**src/rtl/led7_scan_if.sv**
```systemverilog
// Display driver bus: packed digit value, dp requests and glyph controls in,
// active-low anode/segment/dp pins out.
interface led7_scan_if #(
  parameter int unsigned DIGITS = 4
);
  logic [4*DIGITS-1:0] i_w_value;
  logic [DIGITS-1:0]   i_w_dp;
  logic                i_w_load;
  logic                i_w_hex;
  logic                i_w_lzb;
  logic [DIGITS-1:0]   o_w_anode;
  logic [6:0]          o_w_seg;
  logic                o_w_dp;

  modport master (
    output i_w_value, i_w_dp, i_w_load, i_w_hex, i_w_lzb,
    input  o_w_anode, o_w_seg, o_w_dp
  );

  modport slave (
    input  i_w_value, i_w_dp, i_w_load, i_w_hex, i_w_lzb,
    output o_w_anode, o_w_seg, o_w_dp
  );
endinterface

```
**src/rtl/led7_scan.sv**
```systemverilog
// Time-multiplexed common-anode 7-segment driver: scans one digit per PRESCALE
// cycles from shadow registers, with a GUARD blanking window at each slot start.
module led7_scan #(
  parameter int unsigned DIGITS   = 4,
  parameter int unsigned PRESCALE = 1000,
  parameter int unsigned GUARD    = 1
) (
  input  logic          i_w_clk,
  input  logic          i_w_reset,
  led7_scan_if.slave    bus
);
  localparam int unsigned CW = (PRESCALE > 1) ? $clog2(PRESCALE) : 1;
  localparam int unsigned IW = (DIGITS > 1) ? $clog2(DIGITS) : 1;

  logic [CW-1:0]       r_cnt;
  logic [IW-1:0]       r_idx;
  logic [4*DIGITS-1:0] r_value;
  logic [DIGITS-1:0]   r_dp;
  logic [DIGITS-1:0]   r_anode;
  logic [6:0]          r_seg;
  logic                r_dp_n;

  logic                w_wrap;
  logic                w_lit;
  logic [3:0]          w_nib;
  logic                w_dp_sel;
  logic                w_blank;
  logic [DIGITS-1:0]   w_anode;
  logic [6:0]          w_seg;

  function automatic logic [6:0] f_glyph(input logic [3:0] nib, input logic hex);
    logic [6:0] g;
    case (nib)
      4'h0: g = 7'b1000000;
      4'h1: g = 7'b1111001;
      4'h2: g = 7'b0100100;
      4'h3: g = 7'b0110000;
      4'h4: g = 7'b0011001;
      4'h5: g = 7'b0010010;
      4'h6: g = 7'b0000010;
      4'h7: g = 7'b1111000;
      4'h8: g = 7'b0000000;
      4'h9: g = 7'b0011000;
      4'hA: g = 7'b0001000;
      4'hB: g = 7'b0000011;
      4'hC: g = 7'b1000110;
      4'hD: g = 7'b0100001;
      4'hE: g = 7'b0000110;
      default: g = 7'b0001110;
    endcase
    if (!hex && (nib > 4'd9)) g = 7'h7F;
    return g;
  endfunction

  assign w_wrap = (r_cnt == CW'(PRESCALE - 1));

  // Anodes stay dark for the first GUARD cycles of every slot to hide ghosting.
  generate
    if (GUARD == 0) begin : g_no_guard
      assign w_lit = 1'b1;
    end else begin : g_guard
      assign w_lit = (r_cnt >= CW'(GUARD));
    end
  endgenerate

  always_comb begin
    w_nib    = 4'd0;
    w_dp_sel = 1'b0;
    w_blank  = 1'b0;
    w_anode  = '1;
    for (int k = 0; k < DIGITS; k++) begin
      if (r_idx == IW'(k)) begin
        w_nib    = r_value[4*k +: 4];
        w_dp_sel = r_dp[k];
        w_blank  = bus.i_w_lzb && (k != 0) && ((r_value >> (4*k)) == '0);
        if (w_lit) w_anode[k] = 1'b0;
      end
    end
    w_seg = w_blank ? 7'h7F : f_glyph(w_nib, bus.i_w_hex);
  end

  always_ff @(posedge i_w_clk or posedge i_w_reset) begin
    if (i_w_reset) begin
      r_cnt   <= '0;
      r_idx   <= '0;
      r_value <= '0;
      r_dp    <= '0;
      r_anode <= '1;
      r_seg   <= 7'h7F;
      r_dp_n  <= 1'b1;
    end else begin
      if (w_wrap) begin
        r_cnt <= '0;
        if (r_idx == IW'(DIGITS - 1)) r_idx <= '0;
        else                          r_idx <= r_idx + IW'(1);
      end else begin
        r_cnt <= r_cnt + CW'(1);
      end
      if (bus.i_w_load) begin
        r_value <= bus.i_w_value;
        r_dp    <= bus.i_w_dp;
      end
      r_anode <= w_anode;
      r_seg   <= w_seg;
      r_dp_n  <= ~w_dp_sel;
    end
  end

  assign bus.o_w_anode = r_anode;
  assign bus.o_w_seg   = r_seg;
  assign bus.o_w_dp    = r_dp_n;
endmodule

```
**src/flat_wrapper.sv**
```systemverilog
// flat-port wrapper written by rule: the top's interface ports become plain ports
module led7_scan_flat 
#(
  parameter int unsigned DIGITS   = 4,
  parameter int unsigned PRESCALE = 1000,
  parameter int unsigned GUARD    = 1
)
  (i_w_clk, i_w_reset, bus_i_w_value, bus_i_w_dp, bus_i_w_load, bus_i_w_hex, bus_i_w_lzb, bus_o_w_anode, bus_o_w_seg, bus_o_w_dp);
  led7_scan_if #(.DIGITS(DIGITS)) bus_i ();
  input  logic i_w_clk;
  input  logic i_w_reset;
  input wire logic [$bits(bus_i.i_w_value)-1:0] bus_i_w_value;
  input wire logic [$bits(bus_i.i_w_dp)-1:0] bus_i_w_dp;
  input wire logic [$bits(bus_i.i_w_load)-1:0] bus_i_w_load;
  input wire logic [$bits(bus_i.i_w_hex)-1:0] bus_i_w_hex;
  input wire logic [$bits(bus_i.i_w_lzb)-1:0] bus_i_w_lzb;
  output wire logic [$bits(bus_i.o_w_anode)-1:0] bus_o_w_anode;
  output wire logic [$bits(bus_i.o_w_seg)-1:0] bus_o_w_seg;
  output wire logic [$bits(bus_i.o_w_dp)-1:0] bus_o_w_dp;
  assign bus_i.i_w_value = bus_i_w_value;
  assign bus_i.i_w_dp = bus_i_w_dp;
  assign bus_i.i_w_load = bus_i_w_load;
  assign bus_i.i_w_hex = bus_i_w_hex;
  assign bus_i.i_w_lzb = bus_i_w_lzb;
  assign bus_o_w_anode = bus_i.o_w_anode;
  assign bus_o_w_seg = bus_i.o_w_seg;
  assign bus_o_w_dp = bus_i.o_w_dp;
  led7_scan #(.DIGITS(DIGITS), .PRESCALE(PRESCALE), .GUARD(GUARD)) u_core (.i_w_clk(i_w_clk), .i_w_reset(i_w_reset), .bus(bus_i));
endmodule
```
**config.mk**
```make
export PLATFORM = ihp-sg13g2
export DESIGN_NAME = led7_scan_flat
export DESIGN_NICKNAME = d
export VERILOG_FILES = /design/src/rtl/led7_scan_if.sv /design/src/rtl/led7_scan.sv /design/src/flat_wrapper.sv
export SDC_FILE = /design/constraint.sdc
export NUM_CORES = 1
export LEC_CHECK = 0
export ABC_AREA = 1
export BUFFER_PORTS_ARGS = -buffer_cell sg13g2_buf_2
export CORE_MARGIN = 35
export CORE_UTILIZATION = 45
export CTS_CLUSTER_DIAMETER = 40
export DETAILED_ROUTE_END_ITERATION = 16
export PLACE_DENSITY_LB_ADDON = 0.05
export SLEW_MARGIN = 15
export SYNTH_ARGS = -nofsm -noshare
export SYNTH_HDL_FRONTEND = slang
export SYNTH_SLANG_ARGS = --single-unit
```
**constraint.sdc**
```tcl
create_clock -name i_w_clk -period 3.6 [get_ports i_w_clk]
set_input_delay 0.54 -clock i_w_clk [delete_from_list [all_inputs] [get_ports i_w_clk]]
set_output_delay 0.54 -clock i_w_clk [all_outputs]
set_load 0.03 [all_outputs]
```
==> reports/qor.csv, run 1 <==
stage;metric;value;unit
run_status;status;completed;
layout;share of layout cells above drive strength 1;24.6;%
pwr;VDD IR max;3.26;mV
critical_path;R2R setup slack;2390;ps
clock_network;H-tree levels;3;
layout;most common cell after layout, fill and taps aside;dfrbpq_1;
critical_path;Worst R2R Path Depth;10;
placement;Area after DPL;4320;um^2
drt;Iter 0 DRT Violations;82;
global_routing;global-route wire length before repair;10.5;mm
global_routing;initial antenna violation count;0;
clock_network;TritonCTS Buffers;9;
floorplan;# IOs;37;
floorplan;Site Rows;24;
layout;area growth from synthesis to layout;12.3;%
yosys;Synth Register Bits;44;
global_routing;vias in the first global route;1741;
drt;Post-route DRC;0;
timing;Least-Margin Pin Slew;369;ps
clock_network;PostCTS Resize Cnt;0;
yosys;leading area contributor after synthesis;dfrbpq_1;
floorplan;TAP cells;0;
timing;setup violators final;0;
pwr;leakage;272;nW
layout;n_diodes;0;
critical_path;r2r endpoint;u_core.bus.o_w_seg[3];
critical_path;origin of the critical flop-to-flop path;u_core.r_idx[1];
placement;I/O Buffers;36;
yosys;synthesized area per cell;15.7;um^2
drt;router iterations before antenna repair;4;
placement;DP HPWL;5.37;mm
critical_path;CP startpoint kind;input pin;
global_routing;overall global routing resource usage;3.56;%
global_routing;total congestion overflow;0;
clock_network;setup repair bufs after CTS;0;
clock_network;Clock Root Buffer;buf_4;
timing;Max Slew Vio Count;0;
hold_path;Hold EP;u_core.r_cnt[0];
drt;vias per inst;5.26;
floorplan;die area;26900;um^2
yosys;top cells by area, synth;dfrbpq_1, nand2_1, inv_1;
clock_network;clock sinks;44;
floorplan;Die X;164;um
clock_network;hold-fix buffers at CTS;0;
timing;Final Hold Viols;0;
drt;number of antenna-violating nets in the routed design;0;
timing;clock skew;4.19;ps
timing;Total Neg Setup Slack;0;ps
yosys;sequential fraction of the synthesis area;54.1;%
timing;max-fanout violation count;0;
drt;Routed WL;6.65;mm
layout;most frequent cells in the layout;dfrbpq_1, inv_1, nand2_1;
floorplan;core area;8530;um^2
hold_path;hold wc startpoint;u_core.r_cnt[0];
yosys;YS warnings;1;
clock_network;CTS tree;built;
critical_path;WS Path Type;in -> async;
yosys;Mapped Cells;254;
placement;final RePlAce weighted congestion;0.497;
run;max cap viols;0;
critical_path;critical path endpoint category;asynchronous set/reset pin;
clock_network;clk buf depth;2;
yosys;Syn Nets;279;
yosys;Yosys cell types;22;
critical_path;Crit path arrival time;1370;ps
hold_path;Hold Path Class;reg -> reg;
drt;WL per Instance;21.5;um
floorplan;Starting Density;46.7;%
yosys;Yosys top cell area share;54.1;%
drt;DR vias;1624;
layout;final net count;332;
global_routing;largest net degree at the start of global routing;9;
critical_path;crit path max fanout;8;
hold_path;Min-Delay Path Depth;1;
floorplan;Die Y;164;um
pwr;PwrDens;224;nW/um^2
layout;fin area;4480;um^2
clock_network;Worst-path clk slew;50;ps
timing;RSZ-0062 raised after global routing;false;
critical_path;Req. time, crit path;3650;ps
timing;Max-Slew Margin vs Limit;85.3;%
timing;period utilisation layout;36.7;%
clock_network;clock latency on the worst-skew pair;230;ps
yosys;Netlist Area Pre-Place;3990;um^2
timing;final critical-path required period;1320;ps
timing;FMAX;0.758;GHz
worst max-delay path: stages:
cell and delay (ps):
buf_2 60, inv_1 120, buf_1 200, buf_1 200, buf_1 240
layer usage:
metal	track usage [%]	wire [um]	up-vias
Metal2	8.00	3290	686
Metal3	6.38	3340	4
Metal5	0	0	-
Metal4	0	23	0
Metal1	-	-	934
report_power, final:
group	internal (mW)	switching, mW
sequential	0.690	0.00940
combinational	0.0423	0.0622
clock	0.0951	0.105
state kept, by name (all words and copies together) (netlist names):
signal and flops:
u_core.r_idx 2, u_core.bus.o_w_anode 4, u_core.bus.o_w_seg 7, u_core.r_value 16, u_core.bus.o_w_dp 1, u_core.r_dp 4, u_core.r_cnt 10
cell type report:
type | instances | area, um^2
fill | 514 | 4060
sequential | 44 | 2160
multi-input combinational | 160 | 1500
timing repair buffer | 48 | 414
inverter | 44 | 252
clock buffer | 9 | 131
clock inverter | 4 | 21.8
cell families after synthesis:
logic type	Yosys count	share of synthesized area [%]
compound gates	24	5.55
buf+inv	50	8.24
simple gates	124	26.9
flops	44	54.1
mux	9	4.10
xor+xnor	3	1.09
metrics by stage:
step	worst slack, ps	hold slack, ps	std cells	power, mW	utilization, %
6_report	2280	275	309	1.00	52.4
5_1_grt	2180	299	309	1.05	52.4
4_1_cts	2270	281	309	1.02	52.4
3_5_place_dp	2030	268	296	0.815	50.7
3_3_place_gp	2040	262	296	0.814	50.7
2_1_floorplan	2080	249	254	0.777	-
cells in the mapped netlist (all sizes together):
master,count
nand4,4
a22oi,2
nand3,11
inv,44
nor4,1
xnor2,3
nor2,32
a21oi,7
nor3,11
o21ai,15
buf,6
nor2b,10
dfrbpq,44
mux2,9
nand2,55
worst max path at each step:
stage / from / end / slack [ps]
global placement: i_w_reset / u_core.r_value[5] / 2040
detailed placement: i_w_reset / u_core.r_value[4] / 2030
CTS: i_w_reset / u_core.r_value[4] / 2270
finish: i_w_reset / u_core.r_value[5] / 2280
global route: i_w_reset / u_core.r_value[5] / 2180
floorplan: i_w_reset / u_core.bus.o_w_anode[0] / 2080
Note: power is estimated with default switching activity, not from simulation.
==> run 2, diff against run 1 <==
ABC_AREA = 0   (was 1)
clock period = 1.38 ns   (was 3.6 ns; I/O delays follow)
==> run 2 against run 1 <==
  * Sequential cell count unchanged
  * Wire length increased by 0.18%
  * Hold slack got worse by 110 ps
  * Worst setup slack got worse by 2200 ps
  * Highest routed layer unchanged
  * Combinational power increased to 2.7 times the previous value
  * Sequential power increased to 2.6 times the previous value
  * Core utilization increased by 1.5 points
  * Design area decreased by 3.9%
  * Register-to-register slack got worse by 2300 ps
  * Non-clock buffer count increased by 5
  * Critical path depth increased by 1
  * Critical path type is now reg -> reg
==> reports/qor.csv, run 2 <==
stage;metric;value;unit;change
run_status;status;completed;;unchanged
pwr;sequential share of power;69.5;%;was 69.7%
timing;Final Hold Viols;0;;unchanged
clock_network;clock sinks;44;;unchanged
critical_path;max incr delay on CP;330;ps;was 240 ps
clock_network;H-tree levels;3;;unchanged
floorplan;Die Y;162;um;was 164 um
timing;period utilisation layout;94.2;%;
yosys;top cells by area, synth;dfrbpq_1, mux2_1, mux4_1;;was dfrbpq_1, nand2_1, inv_1
timing;Max Slew Vio Count;0;;unchanged
clock_network;clock latency on the worst-skew pair;230;ps;about the same
clock_network;PostCTS Resize Cnt;0;;unchanged
layout;n_diodes;0;;unchanged
pwr;PwrDens;613;nW/um^2;was 224 nW/um^2
timing;max-fanout violation count;0;;unchanged
global_routing;initial antenna violation count;0;;unchanged
timing;final critical-path required period;1300;ps;
yosys;Mapped Cells;184;;was 254
floorplan;# IOs;37;;unchanged
placement;final RePlAce weighted congestion;0.515;;was 0.497
layout;max reg flops;16;;unchanged
clock_network;hold-fix buffers at CTS;0;;unchanged
yosys;Yosys top cell area share;56.4;%;was 54.1%
critical_path;Crit path arrival time;1400;ps;was 1370 ps
layout;most frequent cells in the layout;dfrbpq_1, buf_2, inv_1;;was dfrbpq_1, inv_1, nand2_1
layout;share of layout cells above drive strength 1;20.2;%;was 24.6%
clock_network;setup repair bufs after CTS;0;;unchanged
floorplan;Site Rows;23;;was 24
critical_path;CP startpoint kind;flip-flop;;was input pin
pwr;Clk network pwr share;19.9;%;about the same
critical_path;r2r endpoint;u_core.bus.o_w_seg[1];;was u_core.bus.o_w_seg[3]
clock_network;CTS tree;built;;unchanged
yosys;top post-synthesis cells by count;dfrbpq_1, inv_1, mux2_1;;was dfrbpq_1, nand2_1, inv_1
yosys;count leader, synth;dfrbpq_1;;unchanged
critical_path;CP most frequent cell;nor2_1;;was buf_1
pwr;Switching Fraction;17.3;%;was 17.6%
timing;clock skew;4.95;ps;was 4.19 ps
clock_network;clk buf depth;2;;unchanged
hold_path;Hold EP;u_core.r_value[13];;was u_core.r_cnt[0]
pwr;Psw;0.457;mW;was 0.177 mW
drt;Routed WL;6.67;mm;was 6.65 mm
global_routing;vias in the first global route;1534;;was 1741
timing;setup violators final;0;;unchanged
drt;router iterations before antenna repair;4;;unchanged
timing;Max-Slew Margin vs Limit;88.2;%;was 85.3%
critical_path;critical path endpoint category;flip-flop;;was asynchronous set/reset pin
timing;hold slack;168;ps;was 275 ps
pwr;Int Pwr;2.18;mW;was 0.827 mW
hold_path;Min-Delay Path Depth;2;;was 1
yosys;Yosys cell types;29;;was 22
drt;Post-route DRC;0;;unchanged
timing;RSZ-0062 raised after global routing;false;;unchanged
critical_path;R2R setup slack;80;ps;was 2390 ps
drt;number of antenna-violating nets in the routed design;0;;unchanged
floorplan;core area;7970;um^2;was 8530 um^2
drt;WL per Instance;27.5;um;was 21.5 um
layout;area growth from synthesis to layout;12.4;%;was 12.3%
floorplan;Starting Density;48.0;%;was 46.7%
critical_path;Req. time, crit path;1480;ps;was 3650 ps
critical_path;crit path max fanout;8;;unchanged
clock_network;Clock Root Buffer;buf_4;;unchanged
pwr;VDD IR max;4.36;mV;was 3.26 mV
timing;Total Neg Setup Slack;0;ps;unchanged
yosys;sequential fraction of the synthesis area;56.4;%;was 54.1%
critical_path;WS Path Type;reg -> reg;;was in -> async
run;max cap viols;0;;unchanged
drt;DR vias;1479;;was 1624
yosys;Netlist Area Pre-Place;3820;um^2;was 3990 um^2
yosys;synthesized area per cell;20.8;um^2;was 15.7 um^2
clock_network;Worst-path clk slew;50;ps;about the same
layout;final design utilization;53.9;%;was 52.4%
yosys;Syn Nets;209;;was 279
critical_path;origin of the critical flop-to-flop path;u_core.r_idx[1];;unchanged
layout;final net count;265;;was 332
timing;Least-Margin Pin Slew;296;ps;was 369 ps
global_routing;total congestion overflow;0;;unchanged
critical_path;Cell Chain, Critical Path;mux4_1 -> buf_1 -> nor2_1 -> a21o_1 -> a221oi_1 -> nor2_1;;was buf_2 -> inv_1 -> buf_1 -> buf_1 -> buf_1
layout;# fillers;437;;was 514
placement;DP HPWL;5.24;mm;was 5.37 mm
clock_network;TritonCTS Buffers;9;;unchanged
hold_path;Hold Path Class;in -> reg;;was reg -> reg
floorplan;TAP cells;0;;unchanged
yosys;YS warnings;1;;unchanged
critical_path;Worst R2R Path Depth;6;;was 10
placement;I/O Buffers;36;;unchanged
global_routing;global-route wire length before repair;10.1;mm;was 10.5 mm
placement;Area after DPL;4150;um^2;was 4320 um^2
yosys;leading area contributor after synthesis;dfrbpq_1;;unchanged
yosys;Synth Register Bits;44;;unchanged
hold_path;hold wc startpoint;bus_i_w_value[13];;was u_core.r_cnt[0]
timing;FMAX;0.769;GHz;
pwr;leakage;252;nW;was 272 nW
drt;vias per inst;6.11;;was 5.26
yosys;commonest register cell after synthesis;dfrbpq_1;;unchanged
layout;Largest Register;u_core.r_value;;unchanged
floorplan;Die X;162;um;was 164 um
drt;Iter 0 DRT Violations;91;;was 82
pwr;combinational share of power;10.6;%;was 10.4%
floorplan;die area;26300;um^2;was 26900 um^2
critical_path;slowest CP cell;dfrbpq_1;;was buf_1
global_routing;overall global routing resource usage;3.52;%;was 3.56%
global_routing;largest net degree at the start of global routing;9;;unchanged
layout;fin area;4300;um^2;was 4480 um^2
layout;most common cell after layout, fill and taps aside;dfrbpq_1;;unchanged
[run 2: cell types whose count changed in the layout (fill, tap and decap cells not counted), sizes merged, moves of 9 or more]
cell / change
o21ai: -9
nor2: -20
mux2: +11
inv: -23
nor3: -9
nand2: -43
[run 2: area by class of cell]
type	instances	area [um^2]	share of cell area, %
Timing Repair Buffer	53	454	10.5
Inverter	21	114	2.66
Multi-Input combinational cell	111	1420	33.1
Clock buffer	9	131	3.04
Clock inverter	4	21.8	0.506
Sequential cell	44	2160	50.1
[run 2: layer usage]
| metal | part of all wire [%] | vias to the layer above | routed length [um] | GRT usage (%) |
|---|---|---|---|---|
| Metal4 | 2.2 | 0 | 146 | 0 |
| Metal5 | 0 | - | 0 | 0 |
| Metal3 | 49 | 33 | 3260 | 6.09 |
| Metal2 | 49 | 667 | 3260 | 8.17 |
| Metal1 | - | 779 | - | - |
[run 2: power groups by stage]
stage | sequential (mW) | combinational, mW | clock (mW)
floorplan | 1.84 | 0.197 | 0
global placement | 1.85 | 0.275 | 0
detailed placement | 1.85 | 0.280 | 0
CTS | 1.83 | 0.282 | 0.539
global route | 1.84 | 0.302 | 0.586
finish | 1.83 | 0.279 | 0.523
[run 2: metrics by stage]
| stage | setup slack, ps | total power [mW] | instances |
|---|---|---|---|
| finish | 80.2 | 2.63 | 242 |
| global route | 3.71 | 2.73 | 242 |
| CTS | 83.0 | 2.66 | 242 |
| detailed placement | 101 | 2.13 | 229 |
| global placement | 154 | 2.13 | 229 |
| floorplan | 197 | 2.03 | 184 |
[run 2: worst max path at each step]
stage	startpoint	endpoint	slack, ps	cells after the start
global placement	u_core.r_idx[1]	u_core.bus.o_w_seg[1]	150	6
global route	u_core.r_idx[1]	u_core.bus.o_w_seg[1]	4	6
finish	u_core.r_idx[1]	u_core.bus.o_w_seg[1]	80	6
CTS	u_core.r_idx[1]	u_core.bus.o_w_seg[3]	80	5
floorplan	i_w_reset	u_core.bus.o_w_anode[0]	200	1
detailed placement	u_core.r_idx[1]	u_core.bus.o_w_seg[3]	100	5
[run 2: cells by family after synthesis]
kind of cell | after synthesis | synth area share (%)
multiplexers | 25 | 14.5
AND/OR/NAND/NOR | 51 | 12.0
AO/OA/AOI/OAI | 23 | 6.26
buffers and inverters | 29 | 6.40
flip-flops | 44 | 56.4
XOR/XNOR | 12 | 4.55
[run 2: critical path, delay by kind of cell (launching register included)]
family                 cells  cell delay, ps
AO/OA/AOI/OAI              2             180
flip-flops                 1             330
multiplexers               1             320
AND/OR/NAND/NOR            2             200
buffers and inverters      1             140
==> run 3, diff against run 2 <==
CORE_UTILIZATION = 55   (was 45)
CTS_BUF_LIST = sg13g2_buf_4   (was default)
==> run 3 against run 2 <==
  * Combinational power down 2%
  * Highest routed layer unchanged
  * Cell count is the same
  * Die area shrank 11%
  * First-iteration DRC count rose by 6.6%
==> reports/qor.csv, run 3 (synthesis gave the netlist of run 2 again) <==
stage;metric;value;unit;change
drt;vias per inst;5.88;;was 6.11
global_routing;initial antenna violation count;0;;unchanged
drt;WL per Instance;26.2;um;was 27.5 um
run_status;status;completed;;unchanged
global_routing;vias in the first global route;1489;;was 1534
drt;Iter 0 DRT Violations;97;;was 91
floorplan;Die X;153;um;was 162 um
floorplan;# IOs;37;;unchanged
layout;share of layout cells above drive strength 1;19.8;%;was 20.2%
critical_path;CP most frequent cell;buf_1;;was nor2_1
critical_path;Worst Path Buf+Inv;2;;was 1
global_routing;largest net degree at the start of global routing;9;;unchanged
layout;most common cell after layout, fill and taps aside;dfrbpq_1;;unchanged
floorplan;Starting Density;58.0;%;was 48.0%
critical_path;max incr delay on CP;300;ps;was 330 ps
critical_path;cell family with most CP delay;buffers and inverters;;was flip-flops
layout;max reg flops;16;;unchanged
timing;max-fanout violation count;0;;unchanged
pwr;VDD IR max;7.39;mV;was 4.36 mV
drt;router iterations before antenna repair;4;;unchanged
layout;final design utilization;65.2;%;was 53.9%
layout;n_diodes;0;;unchanged
floorplan;Die Y;153;um;was 162 um
hold_path;Hold Path Class;in -> reg;;unchanged
drt;top sig layer;Metal4;;unchanged
clock_network;H-tree levels;3;;unchanged
global_routing;total congestion overflow;0;;unchanged
timing;period utilisation layout;93.1;%;was 94.2%
layout;most frequent cells in the layout;dfrbpq_1, buf_2, inv_1;;unchanged
layout;final net count;265;;unchanged
placement;final RePlAce weighted congestion;0.522;;was 0.515
clock_network;clock sinks;44;;unchanged
pwr;leakage;168;nW;was 252 nW
clock_network;setup repair bufs after CTS;0;;unchanged
clock_network;hold-fix buffers at CTS;0;;unchanged
global_routing;global-route wire length before repair;9.66;mm;was 10.1 mm
drt;Post-route DRC;0;;unchanged
timing;Least-Margin Pin Slew;268;ps;was 296 ps
timing;Total Neg Setup Slack;0;ps;unchanged
timing;setup violators final;0;;unchanged
drt;wl on Metal2;3.18;mm;was 3.26 mm
drt;Routed WL;6.34;mm;was 6.67 mm
pwr;PwrDens;610;nW/um^2;was 613 nW/um^2
clock_network;CTS tree;built;;unchanged
clock_network;PostCTS Resize Cnt;0;;unchanged
pwr;PnR Total Power;2.62;mW;was 2.63 mW
critical_path;critical path endpoint category;flip-flop;;unchanged
clock_network;clock latency on the worst-skew pair;230;ps;about the same
floorplan;TAP cells;0;;unchanged
layout;area growth from synthesis to layout;12.4;%;about the same
timing;Max Slew Vio Count;0;;unchanged
drt;Detail Route Metal3 WL;3.05;mm;was 3.26 mm
clock_network;TritonCTS Buffers;9;;unchanged
critical_path;Cell Chain, Critical Path;buf_1 -> mux4_1 -> buf_1 -> nor2b_1 -> a21o_1 -> a22oi_1 -> a21oi_1;;was mux4_1 -> buf_1 -> nor2_1 -> a21o_1 -> a221oi_1 -> nor2_1
clock_network;Worst-path clk slew;40;ps;was 50 ps
placement;I/O Buffers;36;;unchanged
clock_network;clk buf depth;2;;unchanged
floorplan;core area;6590;um^2;was 7970 um^2
run;max cap viols;0;;unchanged
clock_network;Clock Root Buffer;buf_4;;unchanged
drt;Metal4 wire length;110;um;was 146 um
timing;FMAX;0.778;GHz;was 0.769 GHz
critical_path;WS Path Type;reg -> reg;;unchanged
timing;RSZ-0062 raised after global routing;false;;unchanged
critical_path;crit path max fanout;8;;unchanged
layout;Largest Register;u_core.r_value;;unchanged
timing;Final Hold Viols;0;;unchanged
floorplan;die area;23500;um^2;was 26300 um^2
drt;DR vias;1422;;was 1479
global_routing;overall global routing resource usage;3.65;%;was 3.52%
placement;DP HPWL;5.13;mm;was 5.24 mm
timing;final critical-path required period;1290;ps;was 1300 ps
critical_path;CP startpoint kind;flip-flop;;unchanged
floorplan;Site Rows;21;;was 23
timing;Max-Slew Margin vs Limit;89.3;%;was 88.2%
timing;clock skew;3.89;ps;was 4.95 ps
critical_path;Req. time, crit path;1480;ps;about the same
critical_path;Crit path arrival time;1380;ps;was 1400 ps
drt;number of antenna-violating nets in the routed design;0;;unchanged
critical_path;slowest CP cell;dfrbpq_1;;unchanged
run 3: cell types whose count changed in the layout (fill, tap and decap cells not counted):
cell	before	now
buf_2	38	37
buf_1	15	16
run 3: power breakdown:
part | switching (mW) | total, mW | internal, mW
combinational | 0.144 | 0.274 | 0.130
sequential | 0.0349 | 1.83 | 1.80
clock | 0.266 | 0.514 | 0.248
run 3: cell type report:
type	count	area, um^2
Fill cell	317	2290
Sequential cell	44	2160
Multi-Input combinational cell	111	1420
Timing Repair Buffer	53	452
Clock buffer	9	131
Inverter	21	114
Clock inverter	4	21.8
run 3: metrics by stage:
step	hold slack [ps]	instances	setup slack (ps)	cell area, um^2
3_5_place_dp	295	229	124	4150
5_1_grt	151	242	1.22	4300
2_1_floorplan	269	184	197	3820
3_3_place_gp	296	229	141	4150
6_report	171	242	94.8	4300
4_1_cts	162	242	101	4300
run 3: final timing paths:
check | startpoint | to | slack [ps] | cells past startpoint
setup / recovery | u_core.r_idx[0] | u_core.bus.o_w_seg[5] | 90 | 7
hold / removal | bus_i_w_dp[0] | u_core.r_dp[0] | 170 | 2
setup reg to reg | u_core.r_idx[0] | u_core.bus.o_w_seg[5] | 90 | 7
hold reg to reg | u_core.r_cnt[0] | u_core.r_cnt[0] | 310 | 1
max in group asynchronous | i_w_reset | u_core.r_value[1] | 680 | 4
min in group asynchronous | i_w_reset | u_core.r_cnt[1] | 300 | 2
run 3: layer usage:
metal | vias up | global-route usage (%)
Metal3 | 24 | 6.47
Metal5 | - | 0
Metal2 | 617 | 8.32
Metal4 | 0 | 0
Metal1 | 781 | -
